This run uses the IHP SG13G2 PDK with a modified .lib file. The gates' delay, capacitance and power values were changed, so the results differ from those of the original IHP SG13G2. The other PDK files (.lef, .gds, wire RC) are unchanged.

[config.mk]
export PLATFORM = ihp-sg13g2
export DESIGN_NAME = cache_set_flat
export DESIGN_NICKNAME = d
export VERILOG_FILES = /design/src/rtl/cache_set_if.sv /design/src/rtl/cache_set.sv /design/src/flat_wrapper.sv
export SDC_FILE = /design/constraint.sdc
export NUM_CORES = 2
export LEC_CHECK = 0
export BUFFER_PORTS_ARGS = -buffer_cell sg13g2_buf_2
export CAP_MARGIN = 40
export CORE_MARGIN = 22
export CORE_UTILIZATION = 58
export CTS_CLUSTER_DIAMETER = 60
export DETAILED_ROUTE_END_ITERATION = 10
export HOLD_SLACK_MARGIN = 0.03
export LIB_FILES = /design/modified/sg13g2_stdcell_typ_1p20V_25C.lib
export PLACE_DENSITY = 0.78
export REMOVE_ABC_BUFFERS = 1
export SETUP_SLACK_MARGIN = 0.05
export SLEW_MARGIN = 20
export SYNTH_ARGS = -nofsm -noshare
export SYNTH_HDL_FRONTEND = slang
export SYNTH_SLANG_ARGS = --single-unit
export TNS_END_PERCENT = 1
[constraint.sdc]
create_clock -name clk -period 1.85 [get_ports clk]
set_input_delay 0.185 -clock clk [delete_from_list [all_inputs] [get_ports clk]]
set_output_delay 0.185 -clock clk [all_outputs]
set_load 0.02 [all_outputs]
[src/rtl/cache_set_if.sv]
// Bus bundle for one cache set: lookup request/response, victim report and refill beats.
// Handshake: a request transfers on a rising edge where req_valid && req_ready are both 1;
// the requester holds its fields stable while req_valid is 1. rsp_valid, refill_valid and
// miss_valid have no ready: the receiver must take them in the cycle they are high.
interface cache_set_if #(
    parameter int TAG_WIDTH    = 20,
    parameter int OFFSET_WIDTH = 4,
    parameter int DATA_WIDTH   = 32,
    parameter int WAY_NUM      = 4
);
    localparam int WB = (WAY_NUM > 1) ? $clog2(WAY_NUM) : 1;

    logic                    req_valid;
    logic                    req_ready;
    logic                    req_write;
    logic [TAG_WIDTH-1:0]    req_tag;
    logic [OFFSET_WIDTH-1:0] req_offset;
    logic [DATA_WIDTH/8-1:0] req_byte_en;
    logic [DATA_WIDTH-1:0]   req_wdata;

    logic                    rsp_valid;
    logic                    rsp_hit;
    logic [WB-1:0]           rsp_way;
    logic [DATA_WIDTH-1:0]   rsp_rdata;

    logic                    miss_valid;
    logic                    miss_dirty;
    logic [TAG_WIDTH-1:0]    miss_tag;
    logic [WB-1:0]           miss_way;

    logic                    refill_valid;
    logic [OFFSET_WIDTH-1:0] refill_offset;
    logic [DATA_WIDTH-1:0]   refill_data;
    logic                    refill_last;

    logic                    flush;

    modport master (
        output req_valid, req_write, req_tag, req_offset, req_byte_en, req_wdata,
        output refill_valid, refill_offset, refill_data, refill_last, flush,
        input  req_ready, rsp_valid, rsp_hit, rsp_way, rsp_rdata,
        input  miss_valid, miss_dirty, miss_tag, miss_way
    );

    modport slave (
        input  req_valid, req_write, req_tag, req_offset, req_byte_en, req_wdata,
        input  refill_valid, refill_offset, refill_data, refill_last, flush,
        output req_ready, rsp_valid, rsp_hit, rsp_way, rsp_rdata,
        output miss_valid, miss_dirty, miss_tag, miss_way
    );
endinterface

[src/rtl/cache_set.sv]
// One set of a set-associative cache: tag lookup with byte-merge writes, age-based LRU,
// victim selection on miss and line refill from the next level.
module cache_set #(
    parameter int TAG_WIDTH    = 20,
    parameter int OFFSET_WIDTH = 4,
    parameter int DATA_WIDTH   = 32,
    parameter int WAY_NUM      = 4
) (
    input  logic       clk,
    input  logic       rst,
    cache_set_if.slave bus,
    output logic       state_debug
);
    localparam int WB    = (WAY_NUM > 1) ? $clog2(WAY_NUM) : 1;
    localparam int LINE  = 2 ** OFFSET_WIDTH;
    localparam int BYTES = DATA_WIDTH / 8;

    typedef enum logic {IDLE = 1'b0, MISS = 1'b1} state_t;
    state_t state_q, state_d;

    logic [WAY_NUM-1:0]    valid_q;
    logic [WAY_NUM-1:0]    dirty_q;
    logic [TAG_WIDTH-1:0]  tag_q  [WAY_NUM];
    logic [WB-1:0]         age_q  [WAY_NUM];
    logic [DATA_WIDTH-1:0] data_q [WAY_NUM][LINE];

    logic [TAG_WIDTH-1:0]  fill_tag_q;
    logic [WB-1:0]         miss_way_q;
    logic                  miss_dirty_q;
    logic [TAG_WIDTH-1:0]  miss_tag_q;
    logic                  rsp_valid_q;
    logic                  rsp_hit_q;
    logic [WB-1:0]         rsp_way_q;
    logic [DATA_WIDTH-1:0] rsp_rdata_q;

    logic          hit;
    logic [WB-1:0] hit_way;
    logic [WB-1:0] victim;
    logic          ready;
    logic          accept;
    logic          refill_beat;
    logic          fill_done;
    logic          flush_now;
    logic          touch_en;
    logic [WB-1:0] touch_way;

    // Tag compare (lowest index wins) and victim choice: lowest invalid way, else the oldest.
    always_comb begin
        hit     = 1'b0;
        hit_way = '0;
        victim  = '0;
        for (int i = WAY_NUM - 1; i >= 0; i--) begin
            if (valid_q[i] && tag_q[i] == bus.req_tag) begin
                hit     = 1'b1;
                hit_way = WB'(i);
            end
        end
        for (int i = 0; i < WAY_NUM; i++) begin
            if (age_q[i] == WB'(WAY_NUM - 1)) victim = WB'(i);
        end
        for (int i = WAY_NUM - 1; i >= 0; i--) begin
            if (!valid_q[i]) victim = WB'(i);
        end
    end

    // Next-state and handshake decode; a miss parks the set until the last refill beat.
    always_comb begin
        state_d     = state_q;
        ready       = 1'b0;
        accept      = 1'b0;
        refill_beat = 1'b0;
        fill_done   = 1'b0;
        case (state_q)
            IDLE: begin
                ready  = !bus.flush;
                accept = bus.req_valid && ready;
                if (accept && !hit) state_d = MISS;
            end
            MISS: begin
                refill_beat = bus.refill_valid;
                fill_done   = bus.refill_valid && bus.refill_last;
                if (fill_done) state_d = IDLE;
            end
            default: state_d = IDLE;
        endcase
    end

    assign flush_now = (state_q == IDLE) && bus.flush;
    assign touch_en  = (accept && hit) || fill_done;
    assign touch_way = fill_done ? miss_way_q : hit_way;

    // FSM state register.
    always_ff @(posedge clk or negedge rst) begin
        if (!rst) state_q <= IDLE;
        else      state_q <= state_d;
    end

    // LRU ages: the touched way becomes youngest, every way younger than it ages by one.
    always_ff @(posedge clk or negedge rst) begin
        if (!rst) begin
            for (int i = 0; i < WAY_NUM; i++) age_q[i] <= WB'(i);
        end else if (touch_en) begin
            for (int i = 0; i < WAY_NUM; i++) begin
                if (WB'(i) == touch_way)              age_q[i] <= '0;
                else if (age_q[i] < age_q[touch_way]) age_q[i] <= age_q[i] + 1'b1;
            end
        end
    end

    // Line metadata: flush drops valid/dirty, write hits dirty the line, last beat installs it.
    always_ff @(posedge clk or negedge rst) begin
        if (!rst) begin
            valid_q <= '0;
            dirty_q <= '0;
            for (int i = 0; i < WAY_NUM; i++) tag_q[i] <= '0;
        end else if (flush_now) begin
            valid_q <= '0;
            dirty_q <= '0;
        end else if (accept && hit && bus.req_write) begin
            dirty_q[hit_way] <= 1'b1;
        end else if (fill_done) begin
            tag_q[miss_way_q]   <= fill_tag_q;
            valid_q[miss_way_q] <= 1'b1;
            dirty_q[miss_way_q] <= 1'b0;
        end
    end

    // Data words are not reset; a way only becomes readable after a complete install.
    always_ff @(posedge clk) begin
        if (accept && hit && bus.req_write) begin
            for (int b = 0; b < BYTES; b++) begin
                if (bus.req_byte_en[b])
                    data_q[hit_way][bus.req_offset][b*8 +: 8] <= bus.req_wdata[b*8 +: 8];
            end
        end else if (refill_beat) begin
            data_q[miss_way_q][bus.refill_offset] <= bus.refill_data;
        end
    end

    // Response pulse plus victim capture; the victim fields stay frozen for the whole miss.
    always_ff @(posedge clk or negedge rst) begin
        if (!rst) begin
            rsp_valid_q  <= 1'b0;
            rsp_hit_q    <= 1'b0;
            rsp_way_q    <= '0;
            rsp_rdata_q  <= '0;
            miss_way_q   <= '0;
            miss_dirty_q <= 1'b0;
            miss_tag_q   <= '0;
            fill_tag_q   <= '0;
        end else begin
            rsp_valid_q <= accept;
            if (accept) begin
                rsp_hit_q   <= hit;
                rsp_way_q   <= hit ? hit_way : victim;
                rsp_rdata_q <= (hit && !bus.req_write) ? data_q[hit_way][bus.req_offset] : '0;
            end
            if (accept && !hit) begin
                miss_way_q   <= victim;
                miss_dirty_q <= dirty_q[victim];
                miss_tag_q   <= tag_q[victim];
                fill_tag_q   <= bus.req_tag;
            end
        end
    end

    assign bus.req_ready  = ready;
    assign bus.rsp_valid  = rsp_valid_q;
    assign bus.rsp_hit    = rsp_hit_q;
    assign bus.rsp_way    = rsp_way_q;
    assign bus.rsp_rdata  = rsp_rdata_q;
    assign bus.miss_valid = (state_q == MISS);
    assign bus.miss_dirty = miss_dirty_q;
    assign bus.miss_tag   = miss_tag_q;
    assign bus.miss_way   = miss_way_q;
    assign state_debug    = state_q;
endmodule

[src/flat_wrapper.sv]
// flat-port wrapper written by rule: the top's interface ports become plain ports
module cache_set_flat 
#(
    parameter int TAG_WIDTH    = 20,
    parameter int OFFSET_WIDTH = 4,
    parameter int DATA_WIDTH   = 32,
    parameter int WAY_NUM      = 4
)
  (clk, rst, state_debug, bus_req_valid, bus_req_write, bus_req_tag, bus_req_offset, bus_req_byte_en, bus_req_wdata, bus_refill_valid, bus_refill_offset, bus_refill_data, bus_refill_last, bus_flush, bus_req_ready, bus_rsp_valid, bus_rsp_hit, bus_rsp_way, bus_rsp_rdata, bus_miss_valid, bus_miss_dirty, bus_miss_tag, bus_miss_way);
  cache_set_if #(.TAG_WIDTH(TAG_WIDTH), .OFFSET_WIDTH(OFFSET_WIDTH), .DATA_WIDTH(DATA_WIDTH), .WAY_NUM(WAY_NUM)) bus_i ();
  input  logic clk;
  input  logic rst;
  output logic state_debug;
  input wire logic [$bits(bus_i.req_valid)-1:0] bus_req_valid;
  input wire logic [$bits(bus_i.req_write)-1:0] bus_req_write;
  input wire logic [$bits(bus_i.req_tag)-1:0] bus_req_tag;
  input wire logic [$bits(bus_i.req_offset)-1:0] bus_req_offset;
  input wire logic [$bits(bus_i.req_byte_en)-1:0] bus_req_byte_en;
  input wire logic [$bits(bus_i.req_wdata)-1:0] bus_req_wdata;
  input wire logic [$bits(bus_i.refill_valid)-1:0] bus_refill_valid;
  input wire logic [$bits(bus_i.refill_offset)-1:0] bus_refill_offset;
  input wire logic [$bits(bus_i.refill_data)-1:0] bus_refill_data;
  input wire logic [$bits(bus_i.refill_last)-1:0] bus_refill_last;
  input wire logic [$bits(bus_i.flush)-1:0] bus_flush;
  output wire logic [$bits(bus_i.req_ready)-1:0] bus_req_ready;
  output wire logic [$bits(bus_i.rsp_valid)-1:0] bus_rsp_valid;
  output wire logic [$bits(bus_i.rsp_hit)-1:0] bus_rsp_hit;
  output wire logic [$bits(bus_i.rsp_way)-1:0] bus_rsp_way;
  output wire logic [$bits(bus_i.rsp_rdata)-1:0] bus_rsp_rdata;
  output wire logic [$bits(bus_i.miss_valid)-1:0] bus_miss_valid;
  output wire logic [$bits(bus_i.miss_dirty)-1:0] bus_miss_dirty;
  output wire logic [$bits(bus_i.miss_tag)-1:0] bus_miss_tag;
  output wire logic [$bits(bus_i.miss_way)-1:0] bus_miss_way;
  assign bus_i.req_valid = bus_req_valid;
  assign bus_i.req_write = bus_req_write;
  assign bus_i.req_tag = bus_req_tag;
  assign bus_i.req_offset = bus_req_offset;
  assign bus_i.req_byte_en = bus_req_byte_en;
  assign bus_i.req_wdata = bus_req_wdata;
  assign bus_i.refill_valid = bus_refill_valid;
  assign bus_i.refill_offset = bus_refill_offset;
  assign bus_i.refill_data = bus_refill_data;
  assign bus_i.refill_last = bus_refill_last;
  assign bus_i.flush = bus_flush;
  assign bus_req_ready = bus_i.req_ready;
  assign bus_rsp_valid = bus_i.rsp_valid;
  assign bus_rsp_hit = bus_i.rsp_hit;
  assign bus_rsp_way = bus_i.rsp_way;
  assign bus_rsp_rdata = bus_i.rsp_rdata;
  assign bus_miss_valid = bus_i.miss_valid;
  assign bus_miss_dirty = bus_i.miss_dirty;
  assign bus_miss_tag = bus_i.miss_tag;
  assign bus_miss_way = bus_i.miss_way;
  cache_set #(.TAG_WIDTH(TAG_WIDTH), .OFFSET_WIDTH(OFFSET_WIDTH), .DATA_WIDTH(DATA_WIDTH), .WAY_NUM(WAY_NUM)) u_core (.clk(clk), .rst(rst), .bus(bus_i), .state_debug(state_debug));
endmodule
[ihp-sg13g2_excerpts/config.mk]
# Excerpt of ihp-sg13g2/config.mk
# A value set with ?= is a default, which the design's own settings replace.
export DONT_USE_CELLS += \
sg13g2_lgcp_1 \
sg13g2_sighold \
sg13g2_slgcp_1 \
sg13g2_dfrbp_2
export MIN_ROUTING_LAYER    ?= Metal2
export MAX_ROUTING_LAYER    ?= Metal5
[ihp-sg13g2_excerpts/tech.lef]
# Excerpt of ihp-sg13g2/lef/sg13g2_tech.lef
LAYER Metal2
  TYPE ROUTING ;
  DIRECTION VERTICAL ;
  PITCH 0.48 ;
  WIDTH 0.20 ;
END Metal2
LAYER Metal3
  TYPE ROUTING ;
  DIRECTION HORIZONTAL ;
  PITCH 0.42 ;
  WIDTH 0.20 ;
END Metal3
LAYER Metal4
  TYPE ROUTING ;
  DIRECTION VERTICAL ;
  PITCH 0.48 ;
  WIDTH 0.20 ;
END Metal4
LAYER Metal5
  TYPE ROUTING ;
  DIRECTION HORIZONTAL ;
  PITCH 0.42 ;
  WIDTH 0.20 ;
END Metal5
# Excerpt of ihp-sg13g2/lef/sg13g2_stdcell.lef
SITE CoreSite
  CLASS CORE ;
  SIZE 0.48 BY 3.78 ;
END CoreSite
[ihp-sg13g2_excerpts/setRC.tcl]
# Excerpt of ihp-sg13g2/setRC.tcl
# Resistance in kohm and capacitance in pF, per um of wire. Final timing uses extracted values instead.
set_layer_rc -layer Metal2 -resistance 2.53519E-03 -capacitance 1.69121E-04
set_layer_rc -layer Metal3 -resistance 1.54329E-03 -capacitance 1.82832E-04
set_layer_rc -layer Metal4 -resistance 6.31424E-04 -capacitance 1.66454E-04
set_layer_rc -layer Metal5 -resistance 6.84051E-04 -capacitance 8.57431E-05
set_wire_rc -signal -resistance 2.07259E-03 -capacitance 1.73072E-04
set_wire_rc -clock -resistance 2.48603E-03 -capacitance 1.44812E-04
[ihp-sg13g2_excerpts/modified/cells.lib]
/* modified .lib: these are not the original PDK's values */
/* Excerpt of the modified library that the flow read. It holds, for a selection of cell families,
   the type with the most instances after synthesis. Some cells of the worst setup path after layout
   are included. Some of that path's arcs have their delay table, with only the index points near
   the path's slews and loads. Of an arc's conditions, only those that set its delay on the path are
   kept. Further tables are examples, with their first few index points only. Everything else is
   left out. */
/* /design/modified/sg13g2_stdcell_typ_1p20V_25C.lib (modified) */
library (sg13g2_stdcell_typ_1p20V_25C) {
  delay_model : table_lookup;
  capacitive_load_unit (1,pf);
  leakage_power_unit : "1pW";
  time_unit : "1ns";
  voltage_unit : "1V";
  nom_voltage : 1.2;
  power_lut_template (POWER_7x7ds1) {
    variable_1 : input_transition_time;
    variable_2 : total_output_net_capacitance;
  }
  lu_table_template (TIMING_DELAY_7x7ds1) {
    variable_1 : input_net_transition;
    variable_2 : total_output_net_capacitance;
  }
  power_lut_template (passive_POWER_7x1ds1) {
    variable_1 : input_transition_time;
  }
  cell (sg13g2_a21o_1) {
    area : 12.7008;
    pin (X) {
      direction : "output";
      function : "((A1*A2)+B1)";
      timing () {
        related_pin : "A2";
        timing_sense : positive_unate;
        timing_type : combinational;
        when : "!B1";
        cell_fall (TIMING_DELAY_7x7ds1) {
          index_1 ("0.0186, 0.0966");
          index_2 ("0.001, 0.0234");
          values ( \
            "0.0573152, 0.0940688", \
            "0.0751283, 0.112257" \
          );
        }
      }
    }
    pin (A1) {
      direction : "input";
      capacitance : 0.00279911;
    }
    pin (A2) {
      direction : "input";
      capacitance : 0.00289156;
    }
    pin (B1) {
      direction : "input";
      capacitance : 0.00271058;
    }
  }
  cell (sg13g2_a22oi_1) {
    area : 10.8486;
    cell_leakage_power : 94.4282;
    pin (Y) {
      direction : "output";
      function : "!((A1*A2)+(B1*B2))";
      internal_power () {
        related_pin : "B2";
        rise_power (POWER_7x7ds1) {
          index_1 ("0.0186, 0.0966");
          index_2 ("0.001, 0.0234, 0.039");
          values ( \
            "0.00200005, 0.00218891, 0.00217979", \
            "0.00179538, 0.00201414, 0.00206084" \
          );
        }
      }
    }
    pin (A1) {
      direction : "input";
      capacitance : 0.00319672;
    }
    pin (A2) {
      direction : "input";
      capacitance : 0.00318856;
    }
    pin (B1) {
      direction : "input";
      capacitance : 0.00312901;
    }
    pin (B2) {
      direction : "input";
      capacitance : 0.00310585;
    }
  }
  cell (sg13g2_and2_1) {
    area : 9.072;
    cell_leakage_power : 86.6943;
    pin (X) {
      direction : "output";
      function : "(A*B)";
    }
    pin (A) {
      direction : "input";
      capacitance : 0.0022883;
    }
    pin (B) {
      direction : "input";
      capacitance : 0.00228251;
    }
  }
  cell (sg13g2_and2_2) {
    area : 10.8864;
    pin (X) {
      direction : "output";
      function : "(A*B)";
      timing () {
        related_pin : "B";
        timing_sense : positive_unate;
        timing_type : combinational;
        cell_rise (TIMING_DELAY_7x7ds1) {
          index_1 ("0.0966, 0.174, 0.3294");
          index_2 ("0.001, 0.0468");
          values ( \
            "0.123586, 0.204484", \
            "0.148946, 0.231652", \
            "0.187076, 0.273583" \
          );
        }
      }
    }
    pin (A) {
      direction : "input";
      capacitance : 0.00228478;
    }
    pin (B) {
      direction : "input";
      capacitance : 0.0022979;
    }
  }
  cell (sg13g2_buf_1) {
    area : 7.2576;
    cell_leakage_power : 67.2934;
    pin (X) {
      direction : "output";
      function : "A";
    }
    pin (A) {
      direction : "input";
      capacitance : 0.00185598;
    }
  }
  cell (sg13g2_buf_2) {
    area : 9.072;
    pin (X) {
      direction : "output";
      function : "A";
      timing () {
        related_pin : "A";
        timing_sense : positive_unate;
        timing_type : combinational;
        cell_fall (TIMING_DELAY_7x7ds1) {
          index_1 ("0.0186, 0.0966");
          index_2 ("0.001, 0.0468");
          values ( \
            "0.0451753, 0.0907003", \
            "0.0720232, 0.11851" \
          );
        }
      }
    }
    pin (A) {
      direction : "input";
      capacitance : 0.00214779;
    }
  }
  cell (sg13g2_dfrbpq_1) {
    area : 48.9888;
    cell_leakage_power : 275.679;
    pin (Q) {
      direction : "output";
      function : "IQ";
      timing () {
        related_pin : "CLK";
        timing_sense : non_unate;
        timing_type : rising_edge;
        cell_rise (TIMING_DELAY_7x7ds1) {
          index_1 ("0.0186, 0.0966, 0.174");
          index_2 ("0.001, 0.0234, 0.039");
          values ( \
            "0.135991, 0.192754, 0.230439", \
            "0.168678, 0.225941, 0.263727", \
            "0.19101, 0.248168, 0.285944" \
          );
        }
      }
    }
    pin (CLK) {
      direction : "input";
      capacitance : 0.0026312;
      internal_power () {
        rise_power (passive_POWER_7x1ds1) {
          index_1 ("0.0186, 0.0966");
          values ( \
            "0.00563387, 0.00543685" \
          );
        }
      }
    }
    pin (D) {
      direction : "input";
      capacitance : 0.00134864;
    }
    pin (RESET_B) {
      direction : "input";
      capacitance : 0.00483233;
    }
    ff (IQ,IQN) {
      clear : "RESET_B'";
      clocked_on : "CLK";
      next_state : "D";
    }
  }
  cell (sg13g2_inv_1) {
    area : 5.4432;
    cell_leakage_power : 42.2121;
    pin (Y) {
      direction : "output";
      function : "!(A)";
      timing () {
        related_pin : "A";
        timing_sense : negative_unate;
        timing_type : combinational;
        cell_rise (TIMING_DELAY_7x7ds1) {
          index_1 ("0.0186, 0.0966");
          index_2 ("0.001, 0.0234");
          values ( \
            "0.0164518, 0.0679175", \
            "0.0318667, 0.101903" \
          );
        }
      }
    }
    pin (A) {
      direction : "input";
      capacitance : 0.00240866;
    }
  }
  cell (sg13g2_mux2_1) {
    area : 18.144;
    cell_leakage_power : 189.681;
    pin (X) {
      direction : "output";
      function : "(!S*A0)+(S*A1)";
      timing () {
        related_pin : "A0";
        timing_sense : positive_unate;
        timing_type : combinational;
        cell_rise (TIMING_DELAY_7x7ds1) {
          index_1 ("0.0186, 0.0966, 0.174");
          index_2 ("0.001, 0.0234, 0.039");
          values ( \
            "0.0528785, 0.100146, 0.129856", \
            "0.0766482, 0.124138, 0.153913", \
            "0.0928234, 0.140911, 0.170782" \
          );
        }
      }
      internal_power () {
        related_pin : "S";
        rise_power (POWER_7x7ds1) {
          index_1 ("0.0186, 0.0966, 0.174");
          index_2 ("0.001, 0.0234, 0.039");
          values ( \
            "0.00535529, 0.00557985, 0.00559607", \
            "0.0053014, 0.00551457, 0.00554903", \
            "0.005283, 0.00545439, 0.00549073" \
          );
        }
      }
    }
    pin (A0) {
      direction : "input";
      capacitance : 0.00275274;
    }
    pin (A1) {
      direction : "input";
      capacitance : 0.00285576;
    }
    pin (S) {
      direction : "input";
      capacitance : 0.00499981;
    }
  }
  cell (sg13g2_nand2_1) {
    area : 7.2576;
    cell_leakage_power : 56.0595;
    pin (Y) {
      direction : "output";
      function : "!(A*B)";
    }
    pin (A) {
      direction : "input";
      capacitance : 0.00216445;
    }
    pin (B) {
      direction : "input";
      capacitance : 0.00223359;
    }
  }
  cell (sg13g2_nand4_1) {
    area : 10.8864;
    pin (Y) {
      direction : "output";
      function : "!(A*B*C*D)";
      timing () {
        related_pin : "C";
        timing_sense : negative_unate;
        timing_type : combinational;
        cell_fall (TIMING_DELAY_7x7ds1) {
          index_1 ("0.0186, 0.0966");
          index_2 ("0.001, 0.0234");
          values ( \
            "0.053849, 0.174838", \
            "0.0712912, 0.195229" \
          );
        }
      }
    }
    pin (A) {
      direction : "input";
      capacitance : 0.00215327;
    }
    pin (B) {
      direction : "input";
      capacitance : 0.00225775;
    }
    pin (C) {
      direction : "input";
      capacitance : 0.0022718;
    }
    pin (D) {
      direction : "input";
      capacitance : 0.00224951;
    }
  }
  cell (sg13g2_nor2_1) {
    area : 7.2576;
    cell_leakage_power : 30.6817;
    pin (Y) {
      direction : "output";
      function : "!(A+B)";
    }
    pin (A) {
      direction : "input";
      capacitance : 0.0022197;
    }
    pin (B) {
      direction : "input";
      capacitance : 0.00213091;
    }
  }
  cell (sg13g2_nor4_2) {
    area : 21.7728;
    pin (Y) {
      direction : "output";
      function : "!(A+B+C+D)";
      timing () {
        related_pin : "B";
        timing_sense : negative_unate;
        timing_type : combinational;
        cell_rise (TIMING_DELAY_7x7ds1) {
          index_1 ("0.0186, 0.0966");
          index_2 ("0.001, 0.0468");
          values ( \
            "0.0829936, 0.297343", \
            "0.102782, 0.318168" \
          );
        }
      }
    }
    pin (A) {
      direction : "input";
      capacitance : 0.00420398;
    }
    pin (B) {
      direction : "input";
      capacitance : 0.00417353;
    }
    pin (C) {
      direction : "input";
      capacitance : 0.0041406;
    }
    pin (D) {
      direction : "input";
      capacitance : 0.0040398;
    }
  }
  cell (sg13g2_o21ai_1) {
    area : 9.072;
    cell_leakage_power : 63.32;
    pin (Y) {
      direction : "output";
      function : "!((A1+A2)*B1)";
      timing () {
        related_pin : "A2";
        timing_sense : negative_unate;
        timing_type : combinational;
        cell_fall (TIMING_DELAY_7x7ds1) {
          index_1 ("0.0186, 0.0966, 0.174");
          index_2 ("0.001, 0.0234");
          values ( \
            "0.0330308, 0.112285", \
            "0.0525551, 0.141742", \
            "0.0632279, 0.166028" \
          );
        }
      }
    }
    pin (A1) {
      direction : "input";
      capacitance : 0.00246123;
    }
    pin (A2) {
      direction : "input";
      capacitance : 0.00243864;
    }
    pin (B1) {
      direction : "input";
      capacitance : 0.00234303;
    }
  }
  cell (sg13g2_or2_1) {
    area : 9.072;
    cell_leakage_power : 55.1496;
    pin (X) {
      direction : "output";
      function : "(A+B)";
      timing () {
        related_pin : "A";
        timing_sense : positive_unate;
        timing_type : combinational;
        cell_rise (TIMING_DELAY_7x7ds1) {
          index_1 ("0.0186, 0.0966, 0.174");
          index_2 ("0.001, 0.0234, 0.039");
          values ( \
            "0.054112, 0.117447, 0.159143", \
            "0.0897892, 0.153627, 0.195373", \
            "0.112797, 0.177469, 0.219177" \
          );
        }
      }
    }
    pin (A) {
      direction : "input";
      capacitance : 0.00244406;
    }
    pin (B) {
      direction : "input";
      capacitance : 0.00227415;
    }
  }
  cell (sg13g2_tiehi) {
    area : 7.2576;
    cell_leakage_power : 26.1297;
    pin (L_HI) {
      direction : "output";
      function : "1";
    }
  }
  cell (sg13g2_xnor2_1) {
    area : 14.5152;
    cell_leakage_power : 132.442;
    pin (Y) {
      direction : "output";
      function : "!(A^B)";
      timing () {
        related_pin : "A";
        timing_sense : non_unate;
        timing_type : combinational;
        cell_rise (TIMING_DELAY_7x7ds1) {
          index_1 ("0.0186, 0.0966");
          index_2 ("0.001, 0.0234");
          values ( \
            "0.0402531, 0.137947", \
            "0.060634, 0.161751" \
          );
        }
      }
    }
    pin (A) {
      direction : "input";
      capacitance : 0.00416012;
    }
    pin (B) {
      direction : "input";
      capacitance : 0.00376535;
    }
  }
}
Results with the modified .lib:
# Word-level counts from Yosys, hierarchy flattened
# Memories as Yosys holds them, arrays and structs flattened.
# Cells that the tools add are included.
[op_classes]
bitwise_logic = 1548
n_lt_le_gt_ge = 17
n_mux = 1621
eq_ne = 11
n_addsub = 4
reduce_logical = 35
[op_table]
columns = ["op", "n"]
rows = [
  ["512-bit two-way mux", 7],
  ["1-bit two-way mux", 1560],
  ["1-bit bitwise OR", 1536],
  ["32-bit demux with 4-bit select", 5],
  ["512-bit OR reduction", 1],
  ["32-bit two-way mux", 5],
  ["32-bit binary-select mux with 4-bit select", 1],
  ["80-bit bitwise mux", 1],
  ["20-bit == test", 4],
  ["20-bit two-way mux", 3],
  ["2-bit two-way mux", 23],
  ["20-bit binary-select mux with 2-bit select", 1],
  ["20-bit demux with 2-bit select", 1],
  ["24-bit two-way mux", 1],
  ["4-bit two-way mux", 6],
  ["1-bit logical AND", 17],
  ["16-bit two-way mux", 1],
  ["5-bit greater-or-equal comparator (second input constant)", 2],
  ["5-bit by 1-bit less-than comparator with 1-bit output (second input constant)", 2],
  ["4-bit inverter with 5-bit output", 2],
  ["2-bit AND reduction", 5],
  ["2-bit nonzero test", 5],
  ["3-bit greater-or-equal comparator (second input constant)", 3],
  ["2-bit by 3-bit less-than comparator with 1-bit output (second input constant)", 3],
  ["other kinds (23)", 41],
]
[word_totals]
elab_cells = 3256
out_inout_bits = 62
mem_bits_rw = 2048
n_memories = 1
regBits = 176
input_bits = 103
[memory_table]
columns = ["memory", "words", "width", "read_ports", "rd_ports_with_merged_regs", "write_ports", "line", "rtl"]
rows = [
  ["u_core.data_q", 4, 512, 1, 0, 1, "cache_set.sv:25", "logic [DATA_WIDTH-1:0] data_q [WAY_NUM][LINE];"],
]

# Depth between registers and ports, before layout
[logic_depth]
depth_word = 14
mapped_depth = 18
mapped_depth_nobuf = 10

# Least setup slack after synthesis
# No wires, ideal clock.
[synth_path]
kind = "input to register"
startpoint = "input bus_req_tag[14]"
endpoint = "memory u_core.data_q[3][24] (netlist bit)"
setup_ns = 0.100
n_path_buf = 8
stages = 18
arrival_time_ns = 1.461
path_slack_ns = 0.289
cell_sequence = "buf_4 > xor2_1 > nor4_2 > and3_2 > and2_1 > buf_8 > and2_1 > buf_2 > o21ai_1 > o21ai_1 > buf_4 > and2_1 > buf_8 > buf_16 > buf_16 > nand2_2 > buf_8 > mux2_1"
[synth_between]
elab_chain_cells = 14
elab_cells_between_ends = 36
classes_between = "eq/ne (4); mux (22); bitwise (3); reduce/logical (7)"
[synth_lines]
columns = ["element", "line", "rtl"]
rows = [
  ["start: declaration", "flat_wrapper.sv:16", "input wire logic [$bits(bus_i.req_tag)-1:0] bus_req_tag;"],
  ["parallel branches: the longest is 14 deep, another holds 512-bit two-way mux", "n/a", ""],
  ["end: declaration", "cache_set.sv:25", ""],
]
# Several ways; the timed one is not identified.

# Worst setup path in the final report
[layout_path]
startpoint = "input bus_req_tag[1]"
endpoint = "register u_core.rsp_way_q[0] (netlist: u_core.bus.rsp_way[0])"
[layout_between]
elab_chain_cells = 7
elab_cells_between_ends = 17
classes_between = "eq/ne (4); mux (9); reduce/logical (4)"
[layout_lines]
columns = ["element", "line", "rtl"]
rows = [
  ["20-bit == test", "cache_set.sv:53", "if (valid_q[i] && tag_q[i] == bus.req_tag) begin"],
  ["1-bit logical AND", "cache_set.sv:53", ""],
  ["2-bit two-way mux / 1-bit two-way mux (equally long branches) (4 in series)", "cache_set.sv:53", ""],
  ["2-bit two-way mux (*)", "cache_set.sv:155", "rsp_way_q <= hit ? hit_way : victim;"],
  ["end signal: assignment", "cache_set.sv:155", ""],
  ["end: declaration", "cache_set.sv:33", "logic [WB-1:0] rsp_way_q;"],
]
# Mark *: on every way between the ends. The rest lies on a longest branch, timed or not.
# A chain may end at the register's enable or synchronous reset.

# The excerpt's cells in the synthesized netlist
[synth_cells_by_type]
columns = ["cell_type", "n", "area_um2"]
rows = [
  ["dfrbpq_1", 2224, 108951.1],
  ["mux2_1", 2207, 40043.8],
  ["a22oi_1", 770, 8353.4],
  ["buf_1", 512, 3715.9],
  ["nand2_1", 382, 2772.4],
  ["o21ai_1", 285, 2585.5],
  ["buf_2", 219, 1986.8],
  ["nor2_1", 155, 1124.9],
  ["nand4_1", 148, 1611.2],
  ["and2_1", 77, 698.5],
  ["inv_1", 55, 299.4],
  ["xnor2_1", 51, 740.3],
  ["a21o_1", 36, 457.2],
  ["or2_1", 17, 154.2],
  ["nor4_2", 13, 283.0],
  ["tiehi", 1, 7.3],
  ["other types (22)", 1440, 20958.1],
  ["all cells", 8592, 194743.1],
]

# Worst setup path after layout, arc by arc
# Loads are pin plus wire capacitance. Wire resistance can move a delay away from a plain table lookup.
[layout_launch]
kind = "input to register"
port_arrival_ns = 0.1850
[layout_path_arcs]
columns = ["cell_type", "arc", "edges", "wire_delay_in_ns", "input_transition_ns", "fanout", "load_pF", "arc_delay_ns"]
rows = [
  ["dlygate4sd3_1", "A->X", "fall->fall", 0.0000, 0.0001, 1, 0.0037, 0.2650],
  ["buf_2", "A->X", "fall->fall", 0.0000, 0.0287, 4, 0.0314, 0.0784],
  ["buf_2", "A->X", "fall->fall", 0.0005, 0.0445, 2, 0.0098, 0.0629],
  ["xnor2_1", "A->Y", "fall->rise", 0.0001, 0.0209, 2, 0.0106, 0.0826],
  ["nand4_1", "C->Y", "rise->fall", 0.0001, 0.0868, 1, 0.0054, 0.0933],
  ["nor4_2", "B->Y", "fall->rise", 0.0000, 0.0735, 2, 0.0153, 0.1638],
  ["and2_2", "B->X", "rise->rise", 0.0004, 0.1442, 1, 0.0150, 0.1641],
  ["buf_2", "A->X", "rise->rise", 0.0004, 0.0507, 2, 0.0121, 0.0655],
  ["and2_1", "A->X", "rise->rise", 0.0002, 0.0270, 2, 0.0087, 0.0962],
  ["o21ai_1", "A2->Y", "rise->fall", 0.0001, 0.0486, 2, 0.0109, 0.0770],
  ["buf_1", "A->X", "fall->fall", 0.0001, 0.0692, 1, 0.0036, 0.0596],
  ["buf_1", "A->X", "fall->fall", 0.0000, 0.0170, 1, 0.0025, 0.0413],
  ["(+6 left out)", "n/a", "n/a", "n/a", "n/a", "n/a", "n/a", "n/a"],
  ["buf_1", "A->X", "fall->fall", 0.0001, 0.0182, 1, 0.0071, 0.0500],
  ["buf_2", "A->X", "fall->fall", 0.0001, 0.0230, 1, 0.0062, 0.0519],
  ["buf_1", "A->X", "fall->fall", 0.0001, 0.0170, 1, 0.0030, 0.0421],
  ["buf_2", "A->X", "fall->fall", 0.0000, 0.0144, 1, 0.0106, 0.0532],
  ["buf_2", "A->X", "fall->fall", 0.0002, 0.0210, 1, 0.0086, 0.0535],
  ["buf_2", "A->X", "fall->fall", 0.0001, 0.0192, 1, 0.0083, 0.0526],
  ["buf_1", "A->X", "fall->fall", 0.0002, 0.0189, 1, 0.0044, 0.0453],
  ["buf_1", "A->X", "fall->fall", 0.0000, 0.0173, 1, 0.0035, 0.0432],
  ["buf_1", "A->X", "fall->fall", 0.0000, 0.0156, 1, 0.0048, 0.0449],
  ["buf_2", "A->X", "fall->fall", 0.0000, 0.0180, 1, 0.0166, 0.0603],
  ["a21o_1", "A2->X", "fall->fall", 0.0004, 0.0275, 1, 0.0043, 0.0648],
  ["o21ai_1", "B1->Y", "fall->rise", 0.0000, 0.0180, 1, 0.0032, 0.0283],
]
[layout_path_end]
arrival_time_ns = 2.3315
required_time_ns = 2.0501
path_slack_ns = -0.2814

Results with the modified .lib:
==> impl_metrics.csv <==
group,metric,value,unit
floorplan,die_w,623,microns
run,max_cap_viol_count,0,
route,drtAntennaViolNets,0,
floorplan,die_h,623,microns
floorplan,coreArea,335000,sq um
critical_path,crit_fanout,4,
critical_path,reg2reg_slack,-240,ps
timing,setup_viol,1941,
route,vias,85500,
place,gp_congestion,0.609,
logic_synthesis,synth_top_flop_cell,"dfrbpq_1",
critical_path,rr_endpoint,"u_core.bus.rsp_way[0]",
grt,track_usage,17.5,%
power,combPwrFrac,8.8,%
power,p_int,63500,uW
floorplan,start_util,58.1,%
run_status,status,"finished with violations",
worst_hold_path,holdPathStages,3,
timing,worst_clock_skew,12.3,ps
layout,drive_gt1_share,15.6,%
logic_synthesis,yosysSeqAreaShare,55.9,%
clock_tree,htreeDepth,6,
power,p_switching,21400,uW
run_status,violations,"max-fanout violations, negative setup slack",
power,p_sw_share,25.2,%
floorplan,rows,153,
route,routed_wl,552000,microns
critical_path,rr_worst_depth,27,
critical_path,r2r_start,"u_core.tag_q[19]",
place,pre_cts_slack,-365,ps
logic_synthesis,synth.area.top_cells,"dfrbpq_1 56%, mux2_1 21%, a22oi_1 4.3%, buf_8 3.2%, buf_1 1.9%",
worst_hold_path,hold_class,"in -> reg",
clock_tree,cts_buffers,372,
place,io_buffer_count,164,
route,drtIter0Drc,9053,
logic_synthesis,synthCells,8592,
power,p_per_area,358,nW/um^2
critical_path,cp.required,2050,ps
clock_tree,clkTransAtPathRegs,20,ps
grt,grt_pass1_wl,758000,microns
layout,final_cell_mix,"2207 x mux2_1, 2207 x dfrbpq_1, 2048 x tiehi, 1228 x buf_1, 870 x buf_2",
logic_synthesis,yosys_register_bits,2224,
power,p_seq_share,44.8,%
clock_tree,tritoncts,"built",
logic_synthesis,synth_cell_types,38,
worst_hold_path,holdPathEnd,"u_core.data_q[1][361]",
timing,rsz0062_at_grt,"yes",
grt,grt_overflow,0,
clock_tree,cts_root_buffer,"buf_16",
timing,fin_tns_setup,-110890,ps
timing,setup_ws,-281,ps
timing,fin_crit_sh,115,%
logic_synthesis,synth_top_area_share,55.9,%
power,p_clk_share,46.4,%
layout,layout.nets,12400,
power,vdd_ir_drop_max,19.9,mV
power,leakagePower,4.15,uW
place,hpwl,425000,microns
floorplan,ioPinCount,165,
critical_path,max_stage_delay,260,ps
logic_synthesis,avgSynthCellArea,22.7,sq um
critical_path,crit_path_frequent_cell,"buf_1",
timing,period_needed,2130,ps
timing,hold_viol_final,0,
critical_path,crit_type,"in -> reg",
route,via_per_inst,6.92,
route,wire_per_inst,44.7,microns
grt,first_global_vias,82900,
grt,grt_antenna_before_repair,6,
timing,fmax,469,MHz
critical_path,cp_slowest_cell,"dlygate4sd3_1",
clock_tree,clock-sinks,2224,
timing,slew_headroom,76.2,%
route,route.detailed.drc,0,
logic_synthesis,yosysWarningCount,1,
route,first_pass_iters,6,
worst_hold_path,hold_start,"bus_refill_data[9]",
layout,area_delta_synth_final,21.7,%
logic_synthesis,syn-cell-area,195000,sq um
logic_synthesis,synth_top_area_cell,"dfrbpq_1",
grt,grt_max_degree,17,
timing,worst_slew_pin_slew,596,ps
timing,drv_fanout,1,
critical_path,worstSetupEndpointType,"flip-flop",
floorplan,well_tap_count,0,
critical_path,worst_setup_path_start_kind,"input port",
layout,post-route-util,70.8,%
clock_tree,clock_latency,320,ps
floorplan,die_area,389000,sq um
critical_path,crit_arrival,2330,ps
timing,finalMaxSlewViolations,0,
clock_tree,clock_path_buffers,4,
worst max-delay path: cells and delay by family:
kind / cells / cell delay, ps
AO/OA/AOI/OAI: 3 / 170
XOR/XNOR: 1 / 80
buffers and inverters: 22 / 1350
AND/OR/NAND/NOR: 4 / 510
layer usage:
layer	global-route usage [%]	vias to the layer above	routed length [microns]
Metal3	28.5	5914	244000
Metal2	39.4	41100	243000
Metal4	2.73	442	58100
Metal5	0.443	-	7070
Metal1	-	38100	-
state kept, by name, summed over array words and instances, names as in the netlist:
| signal | cells |
|---|---|
| u_core.data_q | 2048 |
| u_core.tag_q | 80 |
| u_core.bus.rsp_rdata | 32 |
| u_core.bus.miss_tag | 20 |
| u_core.fill_tag_q | 20 |
| u_core.age_q | 8 |
| u_core.dirty_q | 4 |
| u_core.valid_q | 4 |
| u_core.bus.miss_way | 2 |
| u_core.bus.rsp_way | 2 |
| u_core.bus.miss_dirty | 1 |
| u_core.bus.miss_valid | 1 |
| u_core.bus.rsp_hit | 1 |
| u_core.bus.rsp_valid | 1 |
per-stage QoR:
step                      hold slack, ps  power (uW)  instances  instance area (sq um)
after CTS                           38.1       83900      12300                 235000
after floorplan                      203       41100       9483                 195000
final                                175       85000      12300                 237000
after global routing                58.7       87000      12300                 237000
after detailed placement             214       45000      11800                 213000
after global placement               211       44600      11800                 213000
power groups by stage:
stage	Sequential, uW	Combinational, uW	Clock (uW)
6_report	38100	7440	39400
5_1_grt	38300	7990	40700
4_1_cts	38000	7010	38900
3_5_place_dp	38200	6780	0
3_3_place_gp	38000	6570	0
2_1_floorplan	37500	3580	0
Yosys cell counts, types with 34 or more instances:
master       n
a21o_1      36
a21oi_1    170
a221oi_1   104
a22oi_1    770
and2_1      77
and4_1      39
buf_1      512
buf_2      219
buf_4      141
buf_8      264
dfrbpq_1  2224
inv_1       55
mux2_1    2207
nand2_1    382
nand2_2    232
nand2b_1    56
nand3_1    203
nand4_1    148
nor2_1     155
nor3_1      35
nor4_1      37
o21ai_1    285
xnor2_1     51
xor2_1      34
area by class of cell:
cell class              count  area (sq um)
fillers                 13400         97900
flip-flops and latches   2224        109000
multi-input cells        5156         70900
repair buffers           2411         23200
clock inverters            27           247
clock buffers             426         18600
inverters                  55           299
tie cells                2048         14900
diodes                      2          10.9
worst max path at each step:
stage / cells after the start / slack (ps) / end / start
after global placement: 17 / -350 / u_core.bus.rsp_rdata[20] / bus_req_tag[19]
final: 30 / -280 / u_core.bus.rsp_way[0] / bus_req_tag[1]
after CTS: 18 / -30 / u_core.bus.rsp_rdata[27] / u_core.tag_q[67]
after floorplan: 10 / -1320 / u_core.bus.rsp_rdata[10] / bus_req_tag[1]
after global routing: 27 / -310 / u_core.bus.rsp_way[0] / u_core.tag_q[10]
after detailed placement: 17 / -370 / u_core.bus.rsp_rdata[20] / bus_req_tag[19]
cells by family after synthesis:
family / share of synthesized area (%)
buffers and inverters: 7.80
muxes: 21.1
xor gates and xnor gates: 0.634
DFF: 55.9
and+or+nand+nor: 7.05
AOI/OAI and AO/OA: 7.42
other: 0.00373
what timing repair did:
| action | CTS | global route |
|---|---|---|
| setup buffers | 81 | 24 |
| hold endpoints to repair | 27 | 0 |
| cloned | 0 | 0 |
| hold buffers | 26 | 0 |
| pin swaps | 75 | 47 |
| endpoints found under the setup margin | 2065 | 2081 |
| gates resized for setup | 296 | 342 |
Power figures use the tool's default switching activity.
